**config.mk**
```make
export PLATFORM = asap7
export DESIGN_NAME = sprite_draw_controller
export DESIGN_NICKNAME = d
export VERILOG_FILES = /design/src/rtl/sprite_draw_controller.sv
export SDC_FILE = /design/constraint.sdc
export NUM_CORES = 1
export LEC_CHECK = 0
export ABC_AREA = 1
export CAP_MARGIN = 20
export CORE_UTILIZATION = 30
export CORNER = WC
export CTS_CLUSTER_SIZE = 30
export DETAILED_ROUTE_END_ITERATION = 8
export DONT_BUFFER_PORTS = 1
export SETUP_SLACK_MARGIN = 2.0
export SYNTH_ARGS = -nofsm -noshare
export SYNTH_HDL_FRONTEND = slang
export SYNTH_SLANG_ARGS = --single-unit
```
**constraint.sdc**
```tcl
# times in ps, capacitances in fF
create_clock -name clk -period 700 [get_ports clk]
set_input_delay 140 -clock clk [delete_from_list [all_inputs] [get_ports clk]]
set_output_delay 140 -clock clk [all_outputs]
set_load 2 [all_outputs]
```
**src/rtl/sprite_draw_controller.sv**
```systemverilog
// Frame-update sequencer: walks the background ROM and then the sprite ROM, and emits
// one VGA plot per cycle. After the draw it holds until the next frame tick.
module sprite_draw_controller #(
  parameter int         SCREEN_W    = 160,
  parameter int         SCREEN_H    = 120,
  parameter int         SPRITE_W    = 40,
  parameter int         SPRITE_H    = 40,
  parameter logic [2:0] TRANSPARENT = 3'b000
) (
  input  logic        clk,
  input  logic        drawControllerReset,
  input  logic        start,
  input  logic        drawBackground,
  input  logic [7:0]  spriteX,
  input  logic [6:0]  spriteY,
  input  logic        frameTick,
  input  logic [2:0]  screenData,
  input  logic [2:0]  spriteData,
  output logic [14:0] screenAddr,
  output logic [10:0] spriteAddr,
  output logic [7:0]  plotX,
  output logic [6:0]  plotY,
  output logic [2:0]  colour,
  output logic        plot,
  output logic        busy,
  output logic        done
);

  localparam int         SCREEN_PIX = SCREEN_W * SCREEN_H;
  localparam int         SPRITE_PIX = SPRITE_W * SPRITE_H;
  localparam logic [7:0] MAX_X      = 8'(SCREEN_W - SPRITE_W);
  localparam logic [6:0] MAX_Y      = 7'(SCREEN_H - SPRITE_H);

  typedef enum logic [2:0] {S_IDLE, S_BG, S_SPRITE, S_FLUSH, S_HOLD} state_t;

  state_t      r_state, w_state_next;
  logic [14:0] r_screen_addr;
  logic [10:0] r_sprite_addr;
  logic [7:0]  r_bx;
  logic [6:0]  r_by;
  logic [5:0]  r_sx, r_sy;
  logic [7:0]  r_pos_x;
  logic [6:0]  r_pos_y;
  logic        r_pix_valid, r_pix_sprite;
  logic [7:0]  r_plot_x;
  logic [6:0]  r_plot_y;
  logic        r_done;

  logic        w_last_bg, w_last_spr;
  logic [7:0]  w_clamp_x;
  logic [6:0]  w_clamp_y;

  assign w_last_bg  = (r_screen_addr == 15'(SCREEN_PIX - 1));
  assign w_last_spr = (r_sprite_addr == 11'(SPRITE_PIX - 1));
  assign w_clamp_x  = (spriteX > MAX_X) ? MAX_X : spriteX;
  assign w_clamp_y  = (spriteY > MAX_Y) ? MAX_Y : spriteY;

  always_comb begin
    w_state_next = r_state;
    case (r_state)
      S_IDLE:   if (start) w_state_next = drawBackground ? S_BG : S_SPRITE;
      S_BG:     if (w_last_bg) w_state_next = S_SPRITE;
      S_SPRITE: if (w_last_spr) w_state_next = S_FLUSH;
      S_FLUSH:  w_state_next = S_HOLD;
      S_HOLD:   if (frameTick) w_state_next = S_IDLE;
      default:  w_state_next = S_IDLE;
    endcase
  end

  always_ff @(posedge clk or negedge drawControllerReset) begin
    if (!drawControllerReset) r_state <= S_IDLE;
    else                      r_state <= w_state_next;
  end

  always_ff @(posedge clk or negedge drawControllerReset) begin
    if (!drawControllerReset) begin
      r_screen_addr <= '0;
      r_sprite_addr <= '0;
      r_bx          <= '0;
      r_by          <= '0;
      r_sx          <= '0;
      r_sy          <= '0;
      r_pos_x       <= '0;
      r_pos_y       <= '0;
      r_pix_valid   <= 1'b0;
      r_pix_sprite  <= 1'b0;
      r_plot_x      <= '0;
      r_plot_y      <= '0;
      r_done        <= 1'b0;
    end else begin
      r_done <= (r_state == S_HOLD) && frameTick;

      if (r_state == S_IDLE && start) begin
        r_pos_x <= w_clamp_x;
        r_pos_y <= w_clamp_y;
      end

      // Address and coordinate counters advance in lockstep; no multiplier needed.
      if (r_state == S_BG) begin
        if (w_last_bg) begin
          r_screen_addr <= '0;
          r_bx          <= '0;
          r_by          <= '0;
        end else begin
          r_screen_addr <= r_screen_addr + 15'd1;
          if (r_bx == 8'(SCREEN_W - 1)) begin
            r_bx <= '0;
            r_by <= r_by + 7'd1;
          end else begin
            r_bx <= r_bx + 8'd1;
          end
        end
      end

      if (r_state == S_SPRITE) begin
        if (w_last_spr) begin
          r_sprite_addr <= '0;
          r_sx          <= '0;
          r_sy          <= '0;
        end else begin
          r_sprite_addr <= r_sprite_addr + 11'd1;
          if (r_sx == 6'(SPRITE_W - 1)) begin
            r_sx <= '0;
            r_sy <= r_sy + 6'd1;
          end else begin
            r_sx <= r_sx + 6'd1;
          end
        end
      end

      r_pix_valid  <= (r_state == S_BG) || (r_state == S_SPRITE);
      r_pix_sprite <= (r_state == S_SPRITE);
      if (r_state == S_BG) begin
        r_plot_x <= r_bx;
        r_plot_y <= r_by;
      end else if (r_state == S_SPRITE) begin
        r_plot_x <= r_pos_x + {2'b00, r_sx};
        r_plot_y <= r_pos_y + {1'b0, r_sy};
      end else begin
        r_plot_x <= '0;
        r_plot_y <= '0;
      end
    end
  end

  // ROM data arrives in the pixel's own cycle, so colour/plot are gated combinationally.
  assign colour     = !r_pix_valid ? 3'b000 : (r_pix_sprite ? spriteData : screenData);
  assign plot       = r_pix_valid && (!r_pix_sprite || (spriteData != TRANSPARENT));
  assign screenAddr = r_screen_addr;
  assign spriteAddr = r_sprite_addr;
  assign plotX      = r_plot_x;
  assign plotY      = r_plot_y;
  assign busy       = (r_state != S_IDLE);
  assign done       = r_done;

endmodule

```
* Word level (Yosys, flattened, before mapping)
Index checks and enable logic that the tools add are counted.
** Storage, ports and cells
- Logic and storage cells :: 74
- Latch bits :: 0
- Register bits :: 89
- Memories :: 0
- Memory bits (read-only) :: 0
- Bits in writable memories :: 0
- Output and inout port bits :: 47
- Input port bits :: 26
** Cells by class
- $mul :: 0
- Shifts and indexed selects :: 0
- Reduce and logical (&&, ||, !) cells :: 14
- Mux-type cells :: 24
- Add/subtract/negate cells :: 8
- Order comparisons :: 2
- Eq/ne operators :: 12
- Div/mod/pow operators :: 0
- Bitwise logic cells :: 0
** Operators with widths (number)
- $mux W8 :: 5
- $mux W7 :: 5
- $mux W6 :: 4
- $mux W3 :: 6
- $add A15 B1 Y15 const B :: 1
- $eq A15 B15 Y1 const B :: 1
- $mux W15 :: 1
- $pmux W3 S5 :: 1
- $add A6 B1 Y6 const B :: 2
- $add A11 B1 Y11 const B :: 1
- $eq A11 B11 Y1 const B :: 1
- $mux W11 :: 1
- $add A8 B1 Y8 const B :: 1
- $add A8 B6 Y8 :: 1
- $eq A8 B8 Y1 const B :: 1
- $gt A8 B7 Y1 const B :: 1
- $ne A2 B2 Y1 const B :: 4
- $add A7 B1 Y7 const B :: 1
- $add A7 B6 Y7 :: 1
- $gt A7 B7 Y1 const B :: 1
- $eq A3 B2 Y1 const B :: 2
- $eq A6 B6 Y1 const B :: 1
- $reduce_bool A3 Y1 :: 2
- $reduce_and A2 Y1 :: 2
- other kinds (9) :: 13

* Depth between registers and ports, before layout
- Word-level depth :: 3
- Gate-level depth with buffers :: 9
- Depth with buffers taken out :: 8

* Worst setup path after synthesis
OpenSTA, ideal clock, no wires.
- Kind :: register to register
- Start :: reg r_screen_addr[5] (netlist: screenAddr[5])
- End :: reg r_by[5]
- Setup slack :: 297.6 ps
- Data required time :: 663.5 ps
- Clock period less this slack :: 402.4 ps
- Arrival :: 365.8 ps
- Stages on the path, launching flop included :: 10
- Library setup time :: 36.5 ps
- Path buffers :: 1
- Path through :: DFFASRHQNx1 -> NOR2x1 -> NAND2x2 -> NOR2x2 -> NAND2x2 -> OAI21x1 -> NAND2x2 -> BUFx12f -> NAND2x2 -> OAI21x1
** Between the ends
- Longest elaborated chain between the ends :: 3
- Elaborated cells between the ends (all ways) :: 4
- Those cells by class :: eq/ne: 1; mux: 1; reduce/logical: 2
** Ends and longest elaborated chain
- start: declaration :: RTL line 37 : logic [14:0] r_screen_addr;
- start signal: assignment :: RTL line 105 : r_screen_addr <= r_screen_addr + 15'd1;
- $eq A15 B15 Y1 (*) :: RTL line 53 : assign w_last_bg = (r_screen_addr == 15'(SCREEN_PIX - 1));
- $reduce_bool A2 Y1 (no source line)
- $reduce_and A2 Y1 (no source line)
- end signal: assignment :: RTL line 108 : r_by <= r_by + 7'd1;
- end: declaration :: RTL line 40 : logic [6:0] r_by;
Every way passes the cells marked *; elsewhere a longest branch is shown, timed or not.
A chain may end at the register's enable or synchronous reset.

* Worst setup path in the final report
- Start :: reg r_state[1]
- End :: out busy
** Between the ends
- Longest elaborated chain between the ends :: 1
** Ends and longest elaborated chain
- start: declaration :: RTL line 36 : state_t r_state, w_state_next;
- start signal: assignment :: RTL line 72 : else r_state <= w_state_next;
- $reduce_bool A3 Y1 :: RTL line 153 : assign busy = (r_state != S_IDLE);
- end: declaration :: RTL line 25 : output logic busy,
Every way passes these cells.

==> impl_results.md <==
* Status: completed
* WL per Instance at approximately 1.9 um
* Worst setup path startpoint: r_state[1]$_DFFE_PN0P_
* Row Count at 60
* M4 routed WL at just over 100 um
* Fillcell total at around 1300
* PwrDens at approximately 5300 nW/um2
* Final instance area at roughly 88 um2
* Most common cell after layout, fill and taps aside: INVx1
* Ant diodes at 0
* CP Class: reg2out
* I/O Buffers at 0
* I/O pins at between 70 and 80
* Final period utilization at 0.793
* Worst R2R End: r_bx[5]$_DFFE_PN0P_
* Via count at 4875
* Post-route ant nets at 0
* M3 Track Usage GR at 0.0981
* Peak supply drop at just over 2 mV
* Layout area overhead at 10.6%
* Core ar. at around 260 um2
* Synth Area per Inst at between 0.1 and 0.15 um2
* Final hold violations at 0
* Post-DP HPWL at around 1200 um
* CTS tree: done
* Die area at roughly 330 um2
* DRC viols at 0
* Crit path max-delay family: flip-flops
* GRT M2 Usage at 0.129
* Slew headroom at 0.404
* Flop-to-flop setup slack at approximately 170 ps
* Die extent in x at around 18 um
* CTS resizes at 0
* DR vias/cell at 6.21
* Initial core utilization at 0.302
* Share of layout cells above drive strength 1 at 0.189
* CP Capture Type: output port
* Setup bufs post-CTS at 0
* Final net count at between 600 and 700
* Drt total wl at approximately 1500 um
* H-tree depth at 3
* CP Max Fanout at 13
* Worst Setup EP: busy
* DRT Pass-1 Iters at 3
* Final setup fails at 0
* Vias in the first global route at approximately 4400
* Reg2Reg Depth at 5
* Max_cap viols at 0
* Die height at between 15 and 20 um
* DRT iter0 DRCs at between 90 and 100
* Grt ovf at 0
* Most frequent cells in the layout: 90 x INVx1, 88 x DFFASRHQNx1, 88 x TIEHIx1, 71 x NAND2x1, 50 x OAI21x1
* Critical-path top delay cell: DFFASRHQNx1
* Setup TNS Final at 0 ps
* Post-synthesis cell count at roughly 570
* LEAKAGE at ~0.8 uW
* WL M3 at between 600 and 700 um
* CP most frequent cell: INVx1
* Max frequency at 1800 MHz
* Pins Over Slew Limit at 0
* Async SR Flop Fraction at 1.00
* CTS Buf Count at 9
* DRT M2 WL at between 600 and 700 um
* M4 Usage GRT at 0.0182
* Hold WS at approximately 32 ps
* Tot Pwr at ~470 uW
* Post-synth cell types at 38
* Number of synthesized register bits at ~90
* Startpoint Class: flop
* Register area at ~33 um2
* Least-Margin Pin Slew at ~190 ps
* Hold/Removal Path Class: in2reg
* Final Skew at between 9 and 10 ps
* Top FF cell, synth: DFFASRHQNx1
* Buf/Inv on CP at 2
* Worst-path cell chain: INVx1 > NOR2x1 > INVx1
* Most used routing layer: M2
* Final Critical Period at 555 ps
* Global Route Usage Sum at 0.0547
* RSZ-0062 raised after global routing: no
* Crit path depth at 3
* Bufs on Longest Clock Path at 2
* CTS root buf: BUFx4
* RePlAce Congestion at 0.550
* Max incr delay on CP at between 150 and 200 ps
* First-pass GRT wire length at about 2400 um
* Area of the multi-input gates at around 40 um2
* Worst skew pair latency at roughly 100 ps
* Post-synthesis cell area at approximately 80 um2
* Crit path required time at 560 ps
* Placed Area at between 80 and 90 um2
* Largest net degree at the start of global routing at slightly below 90
* Num Clock Sinks at 88
* Clock-pin slew on the worst setup and hold paths at 48 ps
* Sequential area share after synthesis at 0.419
* CP arrival at about 410 ps
* Reg2reg start: r_state[1]$_DFFE_PN0P_
* Synth warn at 1
## kinds of logic (layout without fill, tap and decap cells)
logic type               after synthesis  after routing  share of synthesized area
AND/OR/NAND/NOR                      205            205                      0.250
AO/OA/AOI/OAI                        121            121                      0.174
buffers and inverters                119            125                     0.0791
flip-flops                            88             88                      0.419
XOR/XNOR                              35             35                     0.0705
adder cells (fa/ha/maj)                3              3                    0.00678
other                                  1             88                   0.000549
## power by group
| part | leakage, uW | internal (uW) | total (uW) | switching, uW |
|---|---|---|---|---|
| clock | 0.0284 | 26.5 | 70.9 | 44.3 |
| combinational | 0.605 | 92.1 | 226 | 133 |
| sequential | 0.182 | 140 | 173 | 33.4 |
## cell type report
class / instances / share of cell area
Clock inverter: 6 / 0.0118
Sequential cell: 88 / 0.379
Clock buffer: 10 / 0.0124
Tie cell: 88 / 0.0437
Inverter: 105 / 0.0558
Timing Repair Buffer: 4 / 0.00414
Tap cell: 120 / 0.0398
Multi-Input combinational cell: 364 / 0.453
## registers in the layout (all words and copies together), names as in the netlist
| name | count |
|---|---|
| done | 1 |
| screenAddr | 15 |
| r_sx | 6 |
| r_pix_valid | 1 |
| r_pos_y | 7 |
| r_pix_sprite | 1 |
| r_bx | 8 |
| r_by | 7 |
| r_sy | 6 |
| plotY | 7 |
| plotX | 8 |
| spriteAddr | 11 |
| r_pos_x | 7 |
| r_state | 3 |
## metal layers
layer,vias to the layer above,part of all wire
M1,1890,-
M2,2742,0.42
M3,190,0.46
M4,51,0.068
M5,2,0.052
M6,0,0
M7,-,0
## worst min path at each step
stage                      startpoint                      to  cells past startpoint
2_1_floorplan     r_by[4]$_DFFE_PN0P_      plotY[4]$_DFF_PN0_                      1
3_3_place_gp   r_pos_x[1]$_DFFE_PN0P_  r_pos_x[1]$_DFFE_PN0P_                      1
3_5_place_dp   r_pos_y[1]$_DFFE_PN0P_  r_pos_y[1]$_DFFE_PN0P_                      1
4_1_cts           drawControllerReset  r_pos_y[4]$_DFFE_PN0P_                      0
5_1_grt                     frameTick          done$_DFF_PN0_                      1
6_report                    frameTick          done$_DFF_PN0_                      1
## synthesized netlist by cell type, drive strengths merged (2+ instances only)
| cell | count | area share |
|---|---|---|
| DFFASRHQN | 88 | 0.42 |
| AND3 | 27 | 0.030 |
| AND2 | 14 | 0.015 |
| AO21 | 18 | 0.020 |
| OAI22 | 13 | 0.024 |
| FA | 2 | 0.0051 |
| AO32 | 3 | 0.0044 |
| OAI21 | 50 | 0.073 |
| INV | 105 | 0.062 |
| NAND2 | 82 | 0.098 |
| XOR2 | 27 | 0.054 |
| NAND3 | 6 | 0.012 |
| AO22 | 3 | 0.0049 |
| OR4 | 4 | 0.0053 |
| OR2 | 6 | 0.0066 |
| AOI21 | 18 | 0.026 |
| OR3 | 8 | 0.0088 |
| AND4 | 5 | 0.0064 |
| OA21 | 15 | 0.019 |
| NOR2 | 49 | 0.058 |
| BUF | 14 | 0.017 |
| XNOR2 | 8 | 0.016 |
| NOR3 | 4 | 0.0097 |
## worst register-to-register path, stage by stage, from the launching register on
cell         delay (ps)
DFFASRHQNx1         159
AND3x2              143
INVx2                86
OR2x2                56
NAND2x1              17
AND3x1               39
## stage by stage
| step | std cells | setup slack (ps) | utilization |
|---|---|---|---|
| after detailed placement | 766 | 180 | 0.325 |
| after CTS | 782 | 139 | 0.333 |
| after global routing | 785 | 120 | 0.334 |
| after floorplan | 659 | 298 | - |
| final | 785 | 145 | 0.334 |
| after global placement | 766 | 186 | 0.325 |
## what timing repair did
action / CTS / global route
endpoints found under the setup margin: 0 / 0
endpoints found under the hold margin: 0 / 24
hold buffers: 0 / 3
No activity file was read; power rests on OpenSTA's default activity.
